File: src/rtl/snoop_queue.sv
// In-order reservation queue: entries wait for their source operands by snooping
// the broadcast channels, and only the head entry may issue once both operands are ready.
module snoop_queue #(
  parameter int DATA_W  = 32,
  parameter int LABEL_W = 5,
  parameter int OP_W    = 4,
  parameter int DEPTH   = 8,
  parameter int NBC     = 2
) (
  input  logic                     clk,
  input  logic                     RST,
  input  logic                     WEN,
  input  logic [OP_W-1:0]          opIn,
  input  logic [DATA_W-1:0]        dataInA,
  input  logic [DATA_W-1:0]        dataInB,
  input  logic [LABEL_W-1:0]       labelInA,
  input  logic [LABEL_W-1:0]       labelInB,
  input  logic                     requireAC,
  input  logic [NBC-1:0]           BCEN,
  input  logic [NBC*LABEL_W-1:0]   BClabel,
  input  logic [NBC*DATA_W-1:0]    BCdata,
  output logic                     require,
  output logic [OP_W-1:0]          opOut,
  output logic [DATA_W-1:0]        dataOutA,
  output logic [DATA_W-1:0]        dataOutB,
  output logic                     isFull,
  output logic                     isEmpty,
  output logic [$clog2(DEPTH):0]   count
);
  localparam int PW = $clog2(DEPTH);
  localparam int CW = PW + 1;

  logic [DEPTH-1:0]   valid_q, valid_d;
  logic [OP_W-1:0]    op_q [DEPTH];
  logic [OP_W-1:0]    op_d [DEPTH];
  logic [DATA_W-1:0]  da_q [DEPTH];
  logic [DATA_W-1:0]  da_d [DEPTH];
  logic [DATA_W-1:0]  db_q [DEPTH];
  logic [DATA_W-1:0]  db_d [DEPTH];
  logic [LABEL_W-1:0] la_q [DEPTH];
  logic [LABEL_W-1:0] la_d [DEPTH];
  logic [LABEL_W-1:0] lb_q [DEPTH];
  logic [LABEL_W-1:0] lb_d [DEPTH];
  logic [PW-1:0]      head_q, head_d, tail_q, tail_d;
  logic [CW-1:0]      count_q, count_d;

  // {hit, data} for a waiting label; scanning from the top lets channel 0 win ties.
  function automatic logic [DATA_W:0] snoop(input logic [LABEL_W-1:0] lbl);
    logic [DATA_W:0] r;
    r = '0;
    for (int i = NBC - 1; i >= 0; i--) begin
      if (BCEN[i] && lbl != '0 && BClabel[i*LABEL_W +: LABEL_W] == lbl)
        r = {1'b1, BCdata[i*DATA_W +: DATA_W]};
    end
    return r;
  endfunction

  logic [DATA_W:0] snp_a [DEPTH];
  logic [DATA_W:0] snp_b [DEPTH];
  logic [DATA_W:0] in_a, in_b;
  logic            pop, push;

  always_comb begin
    for (int e = 0; e < DEPTH; e++) begin
      snp_a[e] = snoop(la_q[e]);
      snp_b[e] = snoop(lb_q[e]);
    end
    in_a = snoop(labelInA);
    in_b = snoop(labelInB);
  end

  assign isEmpty  = (count_q == '0);
  assign isFull   = (count_q == CW'(DEPTH));
  assign count    = count_q;
  assign require  = !isEmpty && valid_q[head_q] && la_q[head_q] == '0 && lb_q[head_q] == '0;
  assign opOut    = isEmpty ? '0 : op_q[head_q];
  assign dataOutA = isEmpty ? '0 : da_q[head_q];
  assign dataOutB = isEmpty ? '0 : db_q[head_q];

  assign pop  = requireAC && require;
  assign push = WEN && (!isFull || pop);

  always_comb begin
    valid_d = valid_q;
    op_d    = op_q;
    da_d    = da_q;
    db_d    = db_q;
    la_d    = la_q;
    lb_d    = lb_q;
    head_d  = head_q;
    tail_d  = tail_q;
    count_d = count_q;
    for (int e = 0; e < DEPTH; e++) begin
      if (valid_q[e] && snp_a[e][DATA_W]) begin
        da_d[e] = snp_a[e][DATA_W-1:0];
        la_d[e] = '0;
      end
      if (valid_q[e] && snp_b[e][DATA_W]) begin
        db_d[e] = snp_b[e][DATA_W-1:0];
        lb_d[e] = '0;
      end
    end
    if (pop) begin
      valid_d[head_q] = 1'b0;
      head_d          = head_q + PW'(1);
    end
    // Push after pop so a full queue can reuse the slot being freed this cycle.
    if (push) begin
      valid_d[tail_q] = 1'b1;
      op_d[tail_q]    = opIn;
      da_d[tail_q]    = in_a[DATA_W] ? in_a[DATA_W-1:0] : dataInA;
      la_d[tail_q]    = in_a[DATA_W] ? '0 : labelInA;
      db_d[tail_q]    = in_b[DATA_W] ? in_b[DATA_W-1:0] : dataInB;
      lb_d[tail_q]    = in_b[DATA_W] ? '0 : labelInB;
      tail_d          = tail_q + PW'(1);
    end
    if (push && !pop)      count_d = count_q + CW'(1);
    else if (pop && !push) count_d = count_q - CW'(1);
  end

  always_ff @(posedge clk) begin
    if (RST) begin
      head_q  <= '0;
      tail_q  <= '0;
      count_q <= '0;
      valid_q <= '0;
      for (int e = 0; e < DEPTH; e++) begin
        la_q[e] <= '0;
        lb_q[e] <= '0;
      end
    end else begin
      head_q  <= head_d;
      tail_q  <= tail_d;
      count_q <= count_d;
      valid_q <= valid_d;
      op_q    <= op_d;
      da_q    <= da_d;
      db_q    <= db_d;
      la_q    <= la_d;
      lb_q    <= lb_d;
    end
  end
endmodule

File: config.mk
export PLATFORM = ihp-sg13g2
export DESIGN_NAME = snoop_queue
export DESIGN_NICKNAME = d
export VERILOG_FILES = /design/src/rtl/snoop_queue.sv
export SDC_FILE = /design/constraint.sdc
export NUM_CORES = 2
export LEC_CHECK = 0
export BUFFER_PORTS_ARGS = -buffer_cell sg13g2_buf_2
export CORE_UTILIZATION = 32
export CTS_BUF_LIST = sg13g2_buf_8
export DETAILED_ROUTE_END_ITERATION = 10
export GPL_ROUTABILITY_DRIVEN = 0
export HOLD_SLACK_MARGIN = 0.12
export SLEW_MARGIN = 20
export SYNTH_ARGS = -nofsm -noshare
export SYNTH_HDL_FRONTEND = slang
export SYNTH_SLANG_ARGS = --single-unit
File: constraint.sdc
create_clock -name clk -period 3.15 [get_ports clk]
set_input_delay 0.7875 -clock clk [delete_from_list [all_inputs] [get_ports clk]]
set_output_delay 0.7875 -clock clk [all_outputs]
set_load 0.1 [all_outputs]
==> flow_summary_export.csv <==
group,metric,value,unit
placed_design,io_buffers,232,
clocking,cts.clk_slew.worst_paths,0.04,ns
sta,finalSetupViolCount,0,
synth,synth_area_leaders,"dfrbpq_1 38%, a221oi_1 8.9%, o21ai_1 8.1%",
clocking,clock_latency,0.42,ns
floorplanning,die_x,547,microns
sta,fanout_violations,1,
floorplanning,core-area,259000,sq um
pwr,ir_drop,0.00924,V
pwr,leakage,10700,nW
clocking,holdBufCountCts,0,
detailed_routing,ant_nets,0,
synth,synth_cell_types,39,
synth,seq_area_frac_synth,37.6,%
cells_and_area,layout-drive-gt1-share,8.20,%
placed_design,hpwl,224,mm
clocking,clockBufferDepth,3,
floorplanning,row_count,134,
synth,synthFlopType,"dfrbpq_1",
synth,mappedNetlistArea,83800,sq um
detailed_routing,drc,0,
clocking,cts_made_buffers,99,
floorplanning,nWellTaps,0,
sta,maxSlewViolCount,0,
synth,yosysWarnings,1,
synth,syn_inst,5901,
sta,clock.fmax,334,MHz
synth,ys_ff_latch,642,
cells_and_area,instances_no_fill,6987,
setup_path,crit_arrival,2.20,ns
sta,skew,0.0257,ns
cells_and_area,fillers,16800,
global_route,grt_pass1_vias,45800,
synth,synth.avg_cell_area,14.2,sq um
synth,netlist.area_leader.share,37.6,%
synth,yosys.area.top_type,"dfrbpq_1",
sta,fin_crit_sh,95.0,%
clocking,htreeDepth,4,
cells_and_area,fin_nets,7126,
sta,rsz0062_at_grt,"no",
floorplanning,die-area,299000,sq um
floorplanning,num_io_pins,233,
detailed_routing,wl_per_cell,39.9,microns
global_route,grt_pass1_wl,389,mm
setup_path,crit_required,2.36,ns
sta,worst_slew_pin_slew,1.00,ns
sta,hold_viol,0,
global_route,grt_max_degree,17,
detailed_routing,first_pass_iters,5,
clocking,cts_root_buffer,"buf_8",
outcome,failed_checks,"max-fanout violations",
sta,final.setup.tns,0,ns
global_route,antenna_found_initial,0,
placed_design,place_inst,6867,
detailed_routing,first_iter_violations,4521,
detailed_routing,dr_wl_metal4,24.0,mm
floorplanning,initial_core_util,32.3,%
cells_and_area,antenna_cells,0,
setup_path,critPathKind,"flop to primary output",
global_route,overflow,0,
detailed_routing,via_per_inst,6.90,
clocking,tritoncts,"built",
outcome,status,"finished with violations",
run,drv_cap,0,
detailed_routing,num_vias,48200,
global_route,track_usage,11.7,%
detailed_routing,wl_metal2,116,mm
setup_path,start_kind,"flop",
setup_path,end_kind,"primary output",
detailed_routing,drt-total-wl,279,mm
sta,max_slew_margin,60.0,%
hold_path,hold_class,"flop to flop",
setup_path,crit_fanout,8,
sta,fin_crit,2.99,ns
floorplanning,die_h,547,microns
cells_and_area,area_growth_syn_to_layout,13.1,%
pwr,power_density,221,nW/um^2
detailed_routing,routed-wl-metal3,136,mm
clocking,cts_sinks,642,
-- sequential cells by signal, summed over array words and instances, names as in the netlist --
name / count
lb_q: 40
db_q: 256
valid_q: 8
la_q: 40
count: 4
head_q: 3
tail_q: 3
op_q: 32
da_q: 256
-- critical path, cell delays in order (launching register included) --
cell	delay (ns)
dfrbpq_2	0.24
inv_2	0.15
buf_2	0.18
buf_1	0.21
a221oi_1	0.23
a21oi_1	0.09
a221oi_1	0.32
nor2_1	0.21
buf_16	0.14
-- metrics by stage --
step / cell area (sq um) / hold WS (ns) / power (mW) / worst slack, ns / utilization [%]
final: 94700 / 0.299 / 21.0 / 0.158 / 36.6
after global placement: 91900 / 0.286 / 15.9 / 0.0482 / 35.5
after floorplan: 88400 / 0.274 / 14.4 / 0.214 / -
after CTS: 94600 / 0.299 / 20.8 / 0.00131 / 36.6
after detailed placement: 91900 / 0.289 / 16.0 / 0.00885 / 35.5
after global routing: 94700 / 0.307 / 21.6 / 0.00183 / 36.6
-- layer usage --
metal	global-route usage (%)	part of all wire [%]	vias up
Metal5	0.292	0.95	-
Metal2	24.9	42	22600
Metal3	20.8	49	2929
Metal1	-	-	22500
Metal4	0.962	8.6	142
-- path summary, 6_finish.rpt --
check / from / to / slack, ns / cells after the start
setup / recovery: head_q[0] / dataOutA[16] / 0.16 / 8
hold / removal: db_q[36] / db_q[36] / 0.30 / 2
setup reg to reg: head_q[2] / da_q[155] / 0.16 / 10
hold reg to reg: db_q[36] / db_q[36] / 0.30 / 2
-- cells in the mapped netlist, types with 55 or more instances --
cell and count:
inv_1 470, nor3_1 178, dfrbpq_1 642, buf_4 138, xnor2_1 55, a221oi_1 513, a22oi_1 159, nand2_1 675
a21o_1 86, nor2_1 486, buf_1 490, mux2_1 116, buf_2 166, and2_1 70, o21ai_1 746, and3_1 187
a21oi_1 277, xor2_1 114
-- cell type report --
cell class	count	area, sq um	area share (%)
Tie cell	642	4660	4.92
Inverter	470	2560	2.70
Sequential cell	642	31500	33.2
Clock buffer	113	2670	2.81
Clock inverter	7	49.0	0.0517
Timing Repair Buffer	1183	12400	13.1
Multi-Input combinational cell	3930	41000	43.2
-- cells by family after synthesis --
kind of cell | Yosys count | share of synthesized area, %
XOR/XNOR | 169 | 2.93
buffers and inverters | 1328 | 13.6
other | 1 | 0.00867
flip-flops | 642 | 37.6
AO/OA/AOI/OAI | 1788 | 23.5
multiplexers | 143 | 3.74
AND/OR/NAND/NOR | 1830 | 18.7
-- power breakdown --
part	internal (mW)	total, mW	switching [mW]
clock network	2.65	5.01	2.35
registers	11.8	12.1	0.338
logic	1.57	3.83	2.27
-- repair_timing --
item,CTS,global route
setup buffers,0,0
setup endpoints to repair,33,57
gates resized for setup,11,29
-- layout by cell type (no fill, tap or decap), drive strengths merged, types with 180 or more instances in the layout --
cell	instances
buf	1296
o21ai	746
nand2	678
tiehi	642
dfrbpq	642
a221oi	513
nor2	487
inv	477
a21oi	284
and3	188
nor3	180
No activity file was read; power rests on OpenSTA's default activity.
